--- src/rtl/dbg_chain_arbiter_pkg.sv ---
`default_nettype none
// +----------------------------------------------------------------------+
// | dbg_arb_pkg : shared types and constants for dbg_chain_arbiter        |
// | Revision    : 1.0                                                     |
// +----------------------------------------------------------------------+
package dbg_arb_pkg;

    typedef enum logic [2:0] {
        IDLE     = 3'd0,
        HDR_FLAG = 3'd1,
        HDR_SEL  = 3'd2,
        ROUTE    = 3'd3,
        DISCARD  = 3'd4
    } arb_state_e;

    localparam logic HDR_SELECT = 1'b1;
    localparam logic HDR_ROUTE  = 1'b0;

    function automatic int sel_width(input int n);
        return (n > 1) ? $clog2(n) : 1;
    endfunction

endpackage
`default_nettype wire

--- src/rtl/dbg_chain_arbiter_if.sv ---
`default_nettype none
// +----------------------------------------------------------------------+
// | dbg_chain_arbiter_if : TAP-side strobes and per-target serial links   |
// | Revision             : 1.0                                            |
// +----------------------------------------------------------------------+
interface dbg_chain_arbiter_if #(
    parameter int NTARGETS = 3
);
    import dbg_arb_pkg::*;

    localparam int SEL_W = sel_width(NTARGETS);

    logic                tap_TestLogicReset;
    logic                tap_CaptureDR;
    logic                tap_ShiftDR;
    logic                tap_PauseDR;
    logic                tap_UpdateDR;
    logic                dbg_sel;
    logic                dbg_tdi;
    logic                dbg_tdo;
    logic                tgt_tdi;
    logic [NTARGETS-1:0] tgt_tdo;
    logic [NTARGETS-1:0] tgt_capture;
    logic [NTARGETS-1:0] tgt_shift;
    logic [NTARGETS-1:0] tgt_update;
    logic [SEL_W-1:0]    cur_sel;
    logic                sel_err;

    modport master (
        output tap_TestLogicReset, tap_CaptureDR, tap_ShiftDR, tap_PauseDR,
               tap_UpdateDR, dbg_sel, dbg_tdi, tgt_tdo,
        input  dbg_tdo, tgt_tdi, tgt_capture, tgt_shift, tgt_update,
               cur_sel, sel_err
    );

    modport slave (
        input  tap_TestLogicReset, tap_CaptureDR, tap_ShiftDR, tap_PauseDR,
               tap_UpdateDR, dbg_sel, dbg_tdi, tgt_tdo,
        output dbg_tdo, tgt_tdi, tgt_capture, tgt_shift, tgt_update,
               cur_sel, sel_err
    );

endinterface
`default_nettype wire

--- src/rtl/dbg_chain_arbiter.sv ---
`default_nettype none
// +----------------------------------------------------------------------+
// | dbg_chain_arbiter : header-driven sharing of one TAP DR chain         |
// | Revision          : 1.0                                               |
// +----------------------------------------------------------------------+
module dbg_chain_arbiter
    import dbg_arb_pkg::*;
#(
    parameter int NTARGETS = 3
) (
    input  wire                 tap_tck,
    input  wire                 jtag_trstn,
    dbg_chain_arbiter_if.slave  bus
);

    localparam int SEL_W   = sel_width(NTARGETS);
    localparam int c_cnt_w = sel_width(SEL_W + 1);
    localparam logic [SEL_W:0] c_ntargets = (SEL_W + 1)'(NTARGETS);

    arb_state_e         r_state,      w_state_nxt;
    logic [SEL_W-1:0]   r_cur_sel,    w_cur_sel_nxt;
    logic               r_sel_err,    w_sel_err_nxt;
    logic [SEL_W:0]     r_status_sr,  w_status_sr_nxt;
    logic [SEL_W-1:0]   r_new_sel,    w_new_sel_nxt;
    logic [c_cnt_w-1:0] r_bit_cnt,    w_bit_cnt_nxt;
    logic               r_cap,        w_cap_nxt;

    logic [SEL_W:0]      w_status_shift;
    logic                w_route;
    logic [NTARGETS-1:0] w_capture;
    logic [NTARGETS-1:0] w_shift;
    logic [NTARGETS-1:0] w_update;

    assign w_status_shift = {1'b0, r_status_sr[SEL_W:1]};
    assign w_route        = (r_state == ROUTE);

    always_ff @(posedge tap_tck) begin
        if (!jtag_trstn) begin
            r_state     <= IDLE;
            r_cur_sel   <= '0;
            r_sel_err   <= 1'b0;
            r_status_sr <= '0;
            r_new_sel   <= '0;
            r_bit_cnt   <= '0;
            r_cap       <= 1'b0;
        end else begin
            r_state     <= w_state_nxt;
            r_cur_sel   <= w_cur_sel_nxt;
            r_sel_err   <= w_sel_err_nxt;
            r_status_sr <= w_status_sr_nxt;
            r_new_sel   <= w_new_sel_nxt;
            r_bit_cnt   <= w_bit_cnt_nxt;
            r_cap       <= w_cap_nxt;
        end
    end

    always_comb begin
        w_state_nxt     = r_state;
        w_cur_sel_nxt   = r_cur_sel;
        w_sel_err_nxt   = r_sel_err;
        w_status_sr_nxt = r_status_sr;
        w_new_sel_nxt   = r_new_sel;
        w_bit_cnt_nxt   = r_bit_cnt;
        w_cap_nxt       = 1'b0;

        if (bus.tap_TestLogicReset) begin
            w_state_nxt     = IDLE;
            w_cur_sel_nxt   = '0;
            w_sel_err_nxt   = 1'b0;
            w_status_sr_nxt = '0;
            w_new_sel_nxt   = '0;
            w_bit_cnt_nxt   = '0;
        end else if (r_state != IDLE && !bus.dbg_sel) begin
            w_state_nxt = IDLE;
        end else if (r_state != IDLE && bus.tap_UpdateDR) begin
            // Commit point: only a fully received index may change the route.
            w_state_nxt = IDLE;
            case (r_state)
                DISCARD: begin
                    if ({1'b0, r_new_sel} < c_ntargets) begin
                        w_cur_sel_nxt = r_new_sel;
                        w_sel_err_nxt = 1'b0;
                    end else begin
                        w_sel_err_nxt = 1'b1;
                    end
                end
                HDR_SEL: w_sel_err_nxt = 1'b1;
                default: ;
            endcase
        end else if (!bus.tap_PauseDR) begin
            case (r_state)
                IDLE: begin
                    if (bus.tap_CaptureDR && bus.dbg_sel && !bus.tap_UpdateDR) begin
                        w_status_sr_nxt = {r_cur_sel, r_sel_err};
                        w_state_nxt     = HDR_FLAG;
                    end
                end
                HDR_FLAG: begin
                    if (bus.tap_ShiftDR) begin
                        w_status_sr_nxt = w_status_shift;
                        if (bus.dbg_tdi == HDR_SELECT) begin
                            w_bit_cnt_nxt = '0;
                            w_state_nxt   = HDR_SEL;
                        end else begin
                            w_cap_nxt   = 1'b1;
                            w_state_nxt = ROUTE;
                        end
                    end
                end
                HDR_SEL: begin
                    if (bus.tap_ShiftDR) begin
                        w_new_sel_nxt   = (r_new_sel >> 1) | (SEL_W'(bus.dbg_tdi) << (SEL_W - 1));
                        w_bit_cnt_nxt   = r_bit_cnt + c_cnt_w'(1);
                        w_status_sr_nxt = w_status_shift;
                        if (r_bit_cnt == c_cnt_w'(SEL_W - 1)) begin
                            w_state_nxt = DISCARD;
                        end
                    end
                end
                DISCARD: begin
                    if (bus.tap_ShiftDR) begin
                        w_status_sr_nxt = w_status_shift;
                    end
                end
                ROUTE:   ;
                default: w_state_nxt = IDLE;
            endcase
        end
    end

    always_comb begin
        w_capture = '0;
        w_shift   = '0;
        w_update  = '0;
        if (r_cap) begin
            w_capture[r_cur_sel] = 1'b1;
        end
        if (w_route) begin
            w_shift[r_cur_sel]  = bus.tap_ShiftDR;
            w_update[r_cur_sel] = bus.tap_UpdateDR;
        end
    end

    assign bus.tgt_capture = w_capture;
    assign bus.tgt_shift   = w_shift;
    assign bus.tgt_update  = w_update;
    assign bus.tgt_tdi     = bus.dbg_tdi;
    assign bus.dbg_tdo     = w_route ? bus.tgt_tdo[r_cur_sel] : r_status_sr[0];
    assign bus.cur_sel     = r_cur_sel;
    assign bus.sel_err     = r_sel_err;

endmodule
`default_nettype wire

--- src/flat_wrapper.sv ---
// flat-port wrapper written by rule: the top's interface ports become plain ports
module dbg_chain_arbiter_flat import dbg_arb_pkg::*;
#(
    parameter int NTARGETS = 3
)
  (tap_tck, jtag_trstn, bus_tap_TestLogicReset, bus_tap_CaptureDR, bus_tap_ShiftDR, bus_tap_PauseDR, bus_tap_UpdateDR, bus_dbg_sel, bus_dbg_tdi, bus_tgt_tdo, bus_dbg_tdo, bus_tgt_tdi, bus_tgt_capture, bus_tgt_shift, bus_tgt_update, bus_cur_sel, bus_sel_err);
  dbg_chain_arbiter_if #(.NTARGETS(NTARGETS)) bus_i ();
  input  wire tap_tck;
  input  wire jtag_trstn;
  input wire logic [$bits(bus_i.tap_TestLogicReset)-1:0] bus_tap_TestLogicReset;
  input wire logic [$bits(bus_i.tap_CaptureDR)-1:0] bus_tap_CaptureDR;
  input wire logic [$bits(bus_i.tap_ShiftDR)-1:0] bus_tap_ShiftDR;
  input wire logic [$bits(bus_i.tap_PauseDR)-1:0] bus_tap_PauseDR;
  input wire logic [$bits(bus_i.tap_UpdateDR)-1:0] bus_tap_UpdateDR;
  input wire logic [$bits(bus_i.dbg_sel)-1:0] bus_dbg_sel;
  input wire logic [$bits(bus_i.dbg_tdi)-1:0] bus_dbg_tdi;
  input wire logic [$bits(bus_i.tgt_tdo)-1:0] bus_tgt_tdo;
  output wire logic [$bits(bus_i.dbg_tdo)-1:0] bus_dbg_tdo;
  output wire logic [$bits(bus_i.tgt_tdi)-1:0] bus_tgt_tdi;
  output wire logic [$bits(bus_i.tgt_capture)-1:0] bus_tgt_capture;
  output wire logic [$bits(bus_i.tgt_shift)-1:0] bus_tgt_shift;
  output wire logic [$bits(bus_i.tgt_update)-1:0] bus_tgt_update;
  output wire logic [$bits(bus_i.cur_sel)-1:0] bus_cur_sel;
  output wire logic [$bits(bus_i.sel_err)-1:0] bus_sel_err;
  assign bus_i.tap_TestLogicReset = bus_tap_TestLogicReset;
  assign bus_i.tap_CaptureDR = bus_tap_CaptureDR;
  assign bus_i.tap_ShiftDR = bus_tap_ShiftDR;
  assign bus_i.tap_PauseDR = bus_tap_PauseDR;
  assign bus_i.tap_UpdateDR = bus_tap_UpdateDR;
  assign bus_i.dbg_sel = bus_dbg_sel;
  assign bus_i.dbg_tdi = bus_dbg_tdi;
  assign bus_i.tgt_tdo = bus_tgt_tdo;
  assign bus_dbg_tdo = bus_i.dbg_tdo;
  assign bus_tgt_tdi = bus_i.tgt_tdi;
  assign bus_tgt_capture = bus_i.tgt_capture;
  assign bus_tgt_shift = bus_i.tgt_shift;
  assign bus_tgt_update = bus_i.tgt_update;
  assign bus_cur_sel = bus_i.cur_sel;
  assign bus_sel_err = bus_i.sel_err;
  dbg_chain_arbiter #(.NTARGETS(NTARGETS)) u_core (.tap_tck(tap_tck), .jtag_trstn(jtag_trstn), .bus(bus_i));
endmodule
--- config.mk ---
export PLATFORM = ihp-sg13g2
export DESIGN_NAME = dbg_chain_arbiter_flat
export DESIGN_NICKNAME = d
export VERILOG_FILES = /design/src/rtl/dbg_chain_arbiter_pkg.sv /design/src/rtl/dbg_chain_arbiter_if.sv /design/src/rtl/dbg_chain_arbiter.sv /design/src/flat_wrapper.sv
export SDC_FILE = /design/constraint.sdc
export NUM_CORES = 1
export LEC_CHECK = 0
export BUFFER_PORTS_ARGS = -buffer_cell sg13g2_buf_2
export CAP_MARGIN = 0
export CORE_AREA = 25 25 88 91
export DETAILED_ROUTE_END_ITERATION = 6
export DIE_AREA = 0 0 113 116
export PLACE_DENSITY = 0.67
export SLEW_MARGIN = 5
export SYNTH_ARGS = -nofsm -noshare
export SYNTH_HDL_FRONTEND = slang
export SYNTH_SLANG_ARGS = --single-unit
--- constraint.sdc ---
create_clock -name tap_tck -period 3.25 [get_ports tap_tck]
set_clock_uncertainty 0.2 [all_clocks]
set_input_delay 0 -clock tap_tck [delete_from_list [all_inputs] [get_ports tap_tck]]
set_output_delay 0 -clock tap_tck [all_outputs]
set_load 0.1 [all_outputs]
==> results of run 1 <==
[registers in the layout, indices dropped and copies added, names as in the netlist]
register / count
u_core.r_new_sel: 2
u_core.r_bit_cnt: 2
u_core.r_state: 3
u_core.bus.cur_sel: 2
u_core.r_cap: 1
u_core.bus.sel_err: 1
u_core.r_status_sr: 3
[final timing paths]
path | to | slack (ns) | cells after the start
hold / removal | u_core.r_state[2]$_SDFFE_PP0P_ | 0.001 | 5
hold reg to reg | u_core.bus.cur_sel[1]$_SDFFE_PP0P_ | 0.12 | 2
setup reg to reg | u_core.r_bit_cnt[1]$_SDFFE_PP0P_ | 1.08 | 8
setup / recovery | u_core.r_bit_cnt[1]$_SDFFE_PP0P_ | 1.08 | 8
[layer usage]
| metal | global-route usage (%) | vias to the layer above | wire length [um] |
|---|---|---|---|
| Metal5 | 0 | - | 0 |
| Metal4 | 0.281 | 0 | 108 |
| Metal3 | 6.77 | 18 | 1900 |
| Metal2 | 10.7 | 468 | 1920 |
| Metal1 | - | 532 | - |
[cell usage in the layout, fill, tap and decap left out]
cell type / count
tiehi: 14
and4_1: 2
buf_2: 28
o21ai_1: 7
buf_1: 6
nor2b_1: 6
nand2b_1: 7
nand2_1: 16
a21oi_1: 9
nand4_1: 3
nor4_1: 1
a221oi_1: 1
mux2_1: 6
mux2_2: 1
nor3_2: 2
nand3b_1: 1
inv_1: 3
dlygate4sd3_1: 13
nor2b_2: 2
and2_1: 5
xnor2_1: 1
and3_1: 2
nor3_1: 10
a22oi_1: 1
or3_1: 1
inv_4: 1
dfrbpq_1: 14
nand3_1: 2
nor2_1: 13
[power by group]
group          switching [W]  total (W)  internal (W)
logic              0.0000144  0.0000292     0.0000148
registers        0.000000215   0.000230      0.000230
clock network      0.0000353  0.0000541     0.0000187
[repair_timing]
item | CTS | global route
hold buffers | 13 | 0
endpoints found under the setup margin | 0 | 0
setup buffers | 0 | 0
endpoints found under the hold margin | 14 | 0
[metrics by stage]
step                worst slack, ns  util (%)
global placement               1.83      51.4
floorplan                      1.36         -
detailed placement             1.81      51.4
finish                         1.08      57.4
global route                  0.932      57.4
CTS                            1.12      57.4
[cell type report]
type,instances,area [sq um],share of cell area (%)
Sequential cell,14,686,29.8
Clock buffer,3,27.2,1.18
Timing Repair Buffer,44,483,21.0
Tie cell,14,102,4.41
Multi-Input combinational cell,99,978,42.5
Inverter,4,27.2,1.18
[logic make-up after synthesis]
family	after synthesis	share of synthesized area, %
xor gates and xnor gates	1	0.822
and+or+nand+nor	73	37.6
muxes	7	7.30
buffers and inverters	9	5.34
AOI/OAI and AO/OA	18	9.66
other	1	0.411
DFF	14	38.8
[worst max-delay path: stages, from the launching register on]
cell and delay (ns):
dfrbpq_1 0.24, buf_1 0.16, or3_1 0.21, a21oi_1 0.10
nand4_1 0.16, dlygate4sd3_1 0.44, o21ai_1 0.10, a21oi_1 0.07
dlygate4sd3_1 0.38
==> results.json, run 1 <==
{
  "drt_iter0_markers": 114,
  "ys_seq_elements": 14,
  "rsz0062_at_grt": "no",
  "hold_ws_ns": 0.00130,
  "synth_top_area_share_pct": 38.8,
  "fp.dieW_um": 113,
  "synth_most_common_cell": "nand2_1",
  "post_dp_cell_area_sq_um": 2060,
  "drtPass1Iterations": 4,
  "yosysTopAreaCell": "dfrbpq_1",
  "finalHoldViolations": 0,
  "crit_path_end_kind": "register",
  "synthCells": 123,
  "die_h_um": 116,
  "yosys_warnings": 1,
  "drc_errors": 0,
  "path_max_fanout": 7,
  "initial_core_util_pct": 44.0,
  "start_kind": "register",
  "synth.distinct_cells": 29,
  "vias": 1018,
  "fin_area_sq_um": 2300,
  "grt_pass1_vias": 1057,
  "track_usage_pct": 4.33,
  "die-area_sq_um": 13100,
  "setup_viol": 0,
  "finalNonFillerCells": 178,
  "critical_path_required_ns": 3.13,
  "antenna_found_initial": 0,
  "tap_cells": 0,
  "drive_gt1_share_pct": 19.1,
  "cts_resized": 0,
  "grt-ovfl-total": 0,
  "layout.nets": 192,
  "diodes": 0,
  "arrival_ns": 2.05,
  "fin_crit_ns": 2.17,
  "reg2reg_from": "u_core.r_state[1]$_SDFFE_PP0P_",
  "critPathKind": "register to register",
  "placed_cells": 162,
  "p_total_w": 0.000314,
  "hold_class": "input pin to register",
  "fillCellCount": 238,
  "synth_commonest_cells": "nand2_1 (16), dfrbpq_1 (14), nor2_1 (13), nor3_1 (10), a21oi_1 (9)",
  "max_freq_ghz": 0.461,
  "grt_pass1_wl_mm": 6.47,
  "ys_seq_area_share_pct": 38.8,
  "status": "complete, no violations",
  "ant_nets": 0,
  "cts_buffers": 3,
  "ctsRootBufferMaster": "buf_2",
  "cts_sinks": 14,
  "slew_headroom_pct": 87.6,
  "io_pins": 26,
  "grt_max_degree": 9,
  "core_sq_um": 4010,
  "fin_setup_tns_ns": 0,
  "leakagePower_nw": 118,
  "rows": 17,
  "clk_latency_ns": 0.18,
  "wl_per_cell_um": 22.0,
  "area_growth_pct": 30.4,
  "startpoint": "u_core.r_state[1]$_SDFFE_PP0P_",
  "min_from": "bus_tap_CaptureDR",
  "wirelength_mm": 3.92,
  "cts_tree": "done",
  "synth_ff_type": "dfrbpq_1",
  "clk_pin_slew_worst_paths_ns": 0.09,
  "gp_congestion": 0.554,
  "drv_cap": 0,
  "synthesis.area_sq_um": 1770,
  "clockBufferDepth": 2,
  "power_density_nw_per_um2": 136,
  "drv_fanout": 0,
  "synth_area_per_cell_sq_um": 14.4,
  "dp_hpwl_mm": 3.09,
  "via_per_inst": 5.72,
  "ir_worst_vdd_mv": 0.693,
  "yosys-top-cells-area": "dfrbpq_1 (39%), nand2_1 (6.6%), mux2_1 (6.2%)",
  "maxSlewViolCount": 0,
  "port_buffers": 25,
  "fin_crit_sh_pct": 66.8,
  "tightest_slew_ns": 0.312,
  "htreeDepth": 1
}
No activity file was read; power rests on OpenSTA's default activity.
==> run 2, diff against run 1 <==
--- a/config.mk
+++ b/config.mk
@@ -5,12 +5,13 @@
 export SDC_FILE = /design/constraint.sdc
 export NUM_CORES = 1
 export LEC_CHECK = 0
+export ABC_AREA = 1
 export BUFFER_PORTS_ARGS = -buffer_cell sg13g2_buf_2
 export CAP_MARGIN = 0
 export CORE_AREA = 25 25 88 91
 export DETAILED_ROUTE_END_ITERATION = 6
 export DIE_AREA = 0 0 113 116
-export PLACE_DENSITY = 0.67
+export PLACE_DENSITY = 0.7
 export SLEW_MARGIN = 5
 export SYNTH_ARGS = -nofsm -noshare
 export SYNTH_HDL_FRONTEND = slang
==> constraint.sdc (replaced) <==
create_clock -name tap_tck -period 1.7 [get_ports tap_tck]
set_clock_uncertainty 0.2 [all_clocks]
set_input_delay 0 -clock tap_tck [delete_from_list [all_inputs] [get_ports tap_tck]]
set_output_delay 0 -clock tap_tck [all_outputs]
set_load 0.1 [all_outputs]
==> run 2 against run 1 <==
- synthesized cell count increased by 17%
- global-route usage decreased by 0.26 points
- largest power group unchanged
- hold slack better by 0.032 ns
- die area stayed put
- power grew 97%
- critical endpoint is now u_core.r_cap$_SDFF_PP0_
- combinational power grew to 2.6 times the previous value
- synthesized area shrank 0.41%
- critical path depth is 1 lower
- cell count grew 9.6%
==> results.json, run 2 <==
{
  "status": "complete, no violations",
  "maxSlewViolCount": 0,
  "gp_congestion": 0.570,
  "layout.nets": 209,
  "hold_class": "input pin to register",
  "diodes": 0,
  "grt_pass1_wl_mm": 6.03,
  "synth_top_area_share_pct": 39.0,
  "synthesis.area_sq_um": 1760,
  "cts_tree": "done",
  "synth_ff_type": "dfrbpq_1",
  "yosysTopAreaCell": "dfrbpq_1",
  "fillCellCount": 229,
  "tap_cells": 0,
  "synth.distinct_cells": 22,
  "drive_gt1_share_pct": 23.1,
  "cts_sinks": 14,
  "synth_area_per_cell_sq_um": 12.2,
  "critical_path_required_ns": 1.56,
  "placed_cells": 180,
  "rows": 17,
  "final_cell_mix": "buf_2 (28), nand2_1 (27), nor2_1 (20), inv_1 (18), nand3_1 (16)",
  "crit_top_cell": "dlygate4sd3_1",
  "place_ws_ns": 0.310,
  "ys_seq_elements": 14,
  "clk_pin_slew_worst_paths_ns": 0.07,
  "ir_worst_vdd_mv": 3.34,
  "layout_commonest_cell": "buf_2",
  "start_kind": "input pin",
  "grt_max_degree": 9,
  "ys_seq_area_share_pct": 39.0,
  "tightest_slew_ns": 0.364,
  "max_stage_delay_ns": 0.39,
  "htreeDepth": 1,
  "track_usage_pct": 4.07,
  "leakagePower_nw": 118,
  "wl_per_cell_um": 19.0,
  "antenna_found_initial": 0,
  "synth_most_common_cell": "nand2_1",
  "hold_ws_ns": 0.0330,
  "path_max_fanout": 4,
  "cts_buffers": 3,
  "wirelength_mm": 3.70,
  "fin_setup_tns_ns": 0,
  "synth_commonest_cells": "nand2_1 (27), nor2_1 (20), inv_1 (18), nand3_1 (16), dfrbpq_1 (14)",
  "yosys_warnings": 1,
  "yosys-top-cells-area": "dfrbpq_1 (39%), nand2_1 (11%), nand3_1 (8.3%)",
  "drc_errors": 0,
  "crit_path_end_kind": "register",
  "fin_ws_ns": 0.0883,
  "largest_registers": "u_core.r_state: 3 flops, u_core.r_status_sr: 3 flops",
  "core_sq_um": 4010,
  "drtPass1Iterations": 3,
  "power_density_nw_per_um2": 269,
  "drt_iter0_markers": 55,
  "finalNonFillerCells": 195,
  "grt_pass1_vias": 1059,
  "synthCells": 144,
  "io_pins": 26,
  "fp.dieW_um": 113,
  "ant_nets": 0,
  "max_freq_ghz": 0.620,
  "drv_cap": 0,
  "setup_viol": 0,
  "finalHoldViolations": 0,
  "fin_crit_ns": 1.61,
  "arrival_ns": 1.47,
  "die-area_sq_um": 13100,
  "clockBufferDepth": 2,
  "cts_resized": 0,
  "critPathKind": "input pin to register",
  "fin_crit_sh_pct": 94.8,
  "p_total_w": 0.000618,
  "initial_core_util_pct": 43.8,
  "cp_cell_sequence": "dlygate4sd3_1 -> buf_2 -> inv_1 -> nand3_1 -> dlygate4sd3_1 -> nor3_1 -> dlygate4sd3_1",
  "via_per_inst": 5.28,
  "area_growth_pct": 30.7,
  "dp_hpwl_mm": 3.07,
  "clk_latency_ns": 0.17,
  "port_buffers": 25,
  "drv_fanout": 0,
  "cp_slowest_cell": "dlygate4sd3_1",
  "grt-ovfl-total": 0,
  "vias": 1029,
  "die_h_um": 116,
  "ctsRootBufferMaster": "buf_2",
  "slew_headroom_pct": 85.5,
  "rsz0062_at_grt": "no"
}
## run 2: cell types whose count changed after synthesis, sizes merged, moves of 5 or more
cell / delta
nand3: +14
nor2: +9
and2: -5
inv: +15
mux2: -7
nand2: +15
## run 2: worst paths after layout
kind	from	endpoint	slack [ns]	cells past startpoint
max	bus_tap_PauseDR	u_core.r_cap$_SDFF_PP0_	0.09	7
min	jtag_trstn	u_core.r_new_sel[1]$_SDFFE_PP0P_	0.03	5
max reg2reg	u_core.r_state[1]$_SDFFE_PP0P_	u_core.r_state[0]$_SDFFE_PP0P_	0.16	8
min reg2reg	u_core.r_bit_cnt[1]$_SDFFE_PP0P_	u_core.r_bit_cnt[1]$_SDFFE_PP0P_	0.14	2
## run 2: kinds of logic after synthesis
family,count (synthesis),synth area share [%]
AO/OA/AOI/OAI,12,6.29
XOR/XNOR,1,0.826
flip-flops,14,39.0
buffers and inverters,22,7.33
AND/OR/NAND/NOR,94,46.1
other,1,0.413
## run 2: where the power goes
part / internal, W / switching, W
sequential: 0.000444 / 0.00000141
clock: 0.0000355 / 0.0000619
combinational: 0.0000335 / 0.0000413
## run 2: final cells by class
| class | instances | area (sq um) | area share (%) |
|---|---|---|---|
| multi-input combinational | 107 | 965 | 42.0 |
| sequential | 14 | 686 | 29.9 |
| timing repair buffer | 38 | 412 | 17.9 |
| inverter | 19 | 105 | 4.58 |
| tie | 14 | 102 | 4.42 |
| clock buffer | 3 | 27.2 | 1.18 |
## run 2: through the flow
stage	utilization (%)	instance area (sq um)
detailed placement	52.2	2090
global placement	52.2	2090
finish	57.3	2300
CTS	56.9	2280
global route	57.3	2300
floorplan	-	1880
## run 2: worst max-delay path: cells and delay by family
family,cells,cell delay (ns)
buf+inv,5,1.29
simple gates,2,0.18
## run 2: per-layer routing
metal	GRT usage (%)	wire length, um
Metal2	10.3	1890
Metal3	6.35	1730
Metal4	0	80
Metal5	0	2
## run 2: repair_timing
action / in CTS / in global routing
hold buffers: 10 / 0
endpoints found under the hold margin: 14 / 0
setup buffers: 0 / 2
setup endpoints to repair: 0 / 1
==> run 3, diff against run 2 <==
--- a/config.mk
+++ b/config.mk
@@ -11,6 +11,7 @@
 export CORE_AREA = 25 25 88 91
 export DETAILED_ROUTE_END_ITERATION = 6
 export DIE_AREA = 0 0 113 116
+export MAX_ROUTING_LAYER = Metal4
 export PLACE_DENSITY = 0.7
 export SLEW_MARGIN = 5
 export SYNTH_ARGS = -nofsm -noshare
==> run 3 against run 2 <==
- sequential share of layout area unchanged
- combinational power about the same
- via count unchanged
- non-clock buffer count unchanged
- die area unchanged
- routed wire length decreased by 0.24%
- clock power decreased by 0.8%
- cell count unchanged
- flip-flop and latch count unchanged
- global-route usage increased by 1.6 points
==> results.json, run 3 (synthesis results as in run 2) <==
{
  "status": "complete, no violations",
  "cts_resized": 0,
  "max_freq_ghz": 0.618,
  "wl_metal3_mm": 1.73,
  "p_total_w": 0.000617,
  "crit_path_end_kind": "register",
  "diodes": 0,
  "rsz0062_at_grt": "no",
  "post_dp_cell_area_sq_um": 2090,
  "clk_latency_ns": 0.17,
  "maxSlewViolCount": 0,
  "grt_max_degree": 9,
  "clk_pin_slew_worst_paths_ns": 0.07,
  "setup_viol": 0,
  "wl_metal2_mm": 1.88,
  "drv_cap": 0,
  "drc_errors": 0,
  "critPathKind": "input pin to register",
  "path_max_fanout": 4,
  "arrival_ns": 1.48,
  "ant_nets": 0,
  "grt_pass1_wl_mm": 6.08,
  "gp_congestion": 0.714,
  "layout_commonest_cell": "buf_2",
  "ctsRootBufferMaster": "buf_2",
  "fin_crit_sh_pct": 95.1,
  "clockBufferDepth": 2,
  "drtPass1Iterations": 4,
  "die_h_um": 116,
  "reg2reg_from": "u_core.r_state[1]$_SDFFE_PP0P_",
  "wirelength_mm": 3.69,
  "port_buffers": 25,
  "fin_crit_ns": 1.62,
  "hold_class": "input pin to register",
  "ir_worst_vdd_mv": 3.30,
  "via_per_inst": 5.28,
  "cts_buffers": 3,
  "leakagePower_nw": 118,
  "top_layer_used": "Metal4",
  "drive_gt1_share_pct": 23.1,
  "dp_hpwl_mm": 3.07,
  "wl_per_cell_um": 18.9,
  "utilization_pct": 57.3,
  "rows": 17,
  "drt_iter0_markers": 55,
  "wl_metal4_um": 86,
  "vias": 1029,
  "initial_core_util_pct": 43.8,
  "grt-ovfl-total": 0,
  "startpoint": "bus_tap_PauseDR",
  "tap_cells": 0,
  "drv_fanout": 0,
  "grt_pass1_vias": 1058,
  "area_growth_pct": 30.7,
  "final_cell_mix": "buf_2 (28), nand2_1 (27), nor2_1 (20), inv_1 (18), nand3_1 (16)",
  "core_sq_um": 4010,
  "multi_input_area_sq_um": 965,
  "fillCellCount": 229,
  "fin_area_sq_um": 2300,
  "cts_sinks": 14,
  "slew_headroom_pct": 85.4,
  "tightest_slew_ns": 0.366,
  "layout.nets": 209,
  "fp.dieW_um": 113,
  "track_usage_pct": 5.63,
  "antenna_found_initial": 0,
  "seqCellArea_sq_um": 686,
  "cts_tree": "done",
  "htreeDepth": 1,
  "io_pins": 26,
  "start_kind": "input pin",
  "finalHoldViolations": 0,
  "min_from": "jtag_trstn",
  "critical_path_required_ns": 1.56,
  "largest_registers": "u_core.r_state: 3 flops, u_core.r_status_sr: 3 flops",
  "die-area_sq_um": 13100,
  "power_density_nw_per_um2": 269
}
-- run 3: cell counts in the layout (fill, tap and decap cells not counted) --
No cell type changed its count.
-- run 3: stage by stage --
| step | setup slack, ns | instances | TNS [ns] | hold slack (ns) |
|---|---|---|---|---|
| after floorplan | -0.132 | 157 | -0.264 | -0.101 |
| after global placement | 0.309 | 180 | 0 | -0.00692 |
| after detailed placement | 0.310 | 180 | 0 | -0.00691 |
| after CTS | 0.106 | 193 | 0 | 0.0226 |
| after global routing | 0.0217 | 195 | 0 | 0.0489 |
| final | 0.0830 | 195 | 0 | 0.0335 |
-- run 3: power by group --
group	total (W)	switching, W	internal, W
clock network	0.0000967	0.0000611	0.0000355
logic	0.0000748	0.0000413	0.0000335
registers	0.000445	0.00000141	0.000444
total	0.000617	0.000104	0.000513
-- run 3: path summary, 6_finish.rpt --
check	cells after the start	slack (ns)	end
worst min register to register	2	0.14	u_core.r_bit_cnt[1]$_SDFFE_PP0P_
worst max register to register	8	0.16	u_core.r_state[0]$_SDFFE_PP0P_
worst min-delay path	5	0.03	u_core.r_bit_cnt[0]$_SDFFE_PP0P_
worst max-delay path	7	0.08	u_core.r_cap$_SDFF_PP0_
-- run 3: routing by layer --
metal | global-route usage, % | vias up
Metal4 | 0 | 0
Metal3 | 6.33 | 13
Metal1 | - | 558
Metal5 | - | -
Metal2 | 10.4 | 458
-- run 3: what timing repair did --
| item | in CTS | in global routing |
|---|---|---|
| setup buffers | 0 | 2 |
| hold endpoints to repair | 14 | 0 |
| hold buffers | 10 | 0 |
| endpoints found under the setup margin | 0 | 1 |
-- run 3: final cells by class --
| type | instances | share of cell area, % |
|---|---|---|
| clock buffer | 3 | 1.18 |
| inverter | 19 | 4.58 |
| multi-input combinational | 107 | 42.0 |
| sequential | 14 | 29.9 |
| tie | 14 | 4.42 |
| timing repair buffer | 38 | 17.9 |
-- run 3: critical path: stages --
cell	delay, ns
dlygate4sd3_1	0.37
buf_2	0.08
inv_1	0.08
nand3_1	0.09
dlygate4sd3_1	0.39
nor3_1	0.09
dlygate4sd3_1	0.38
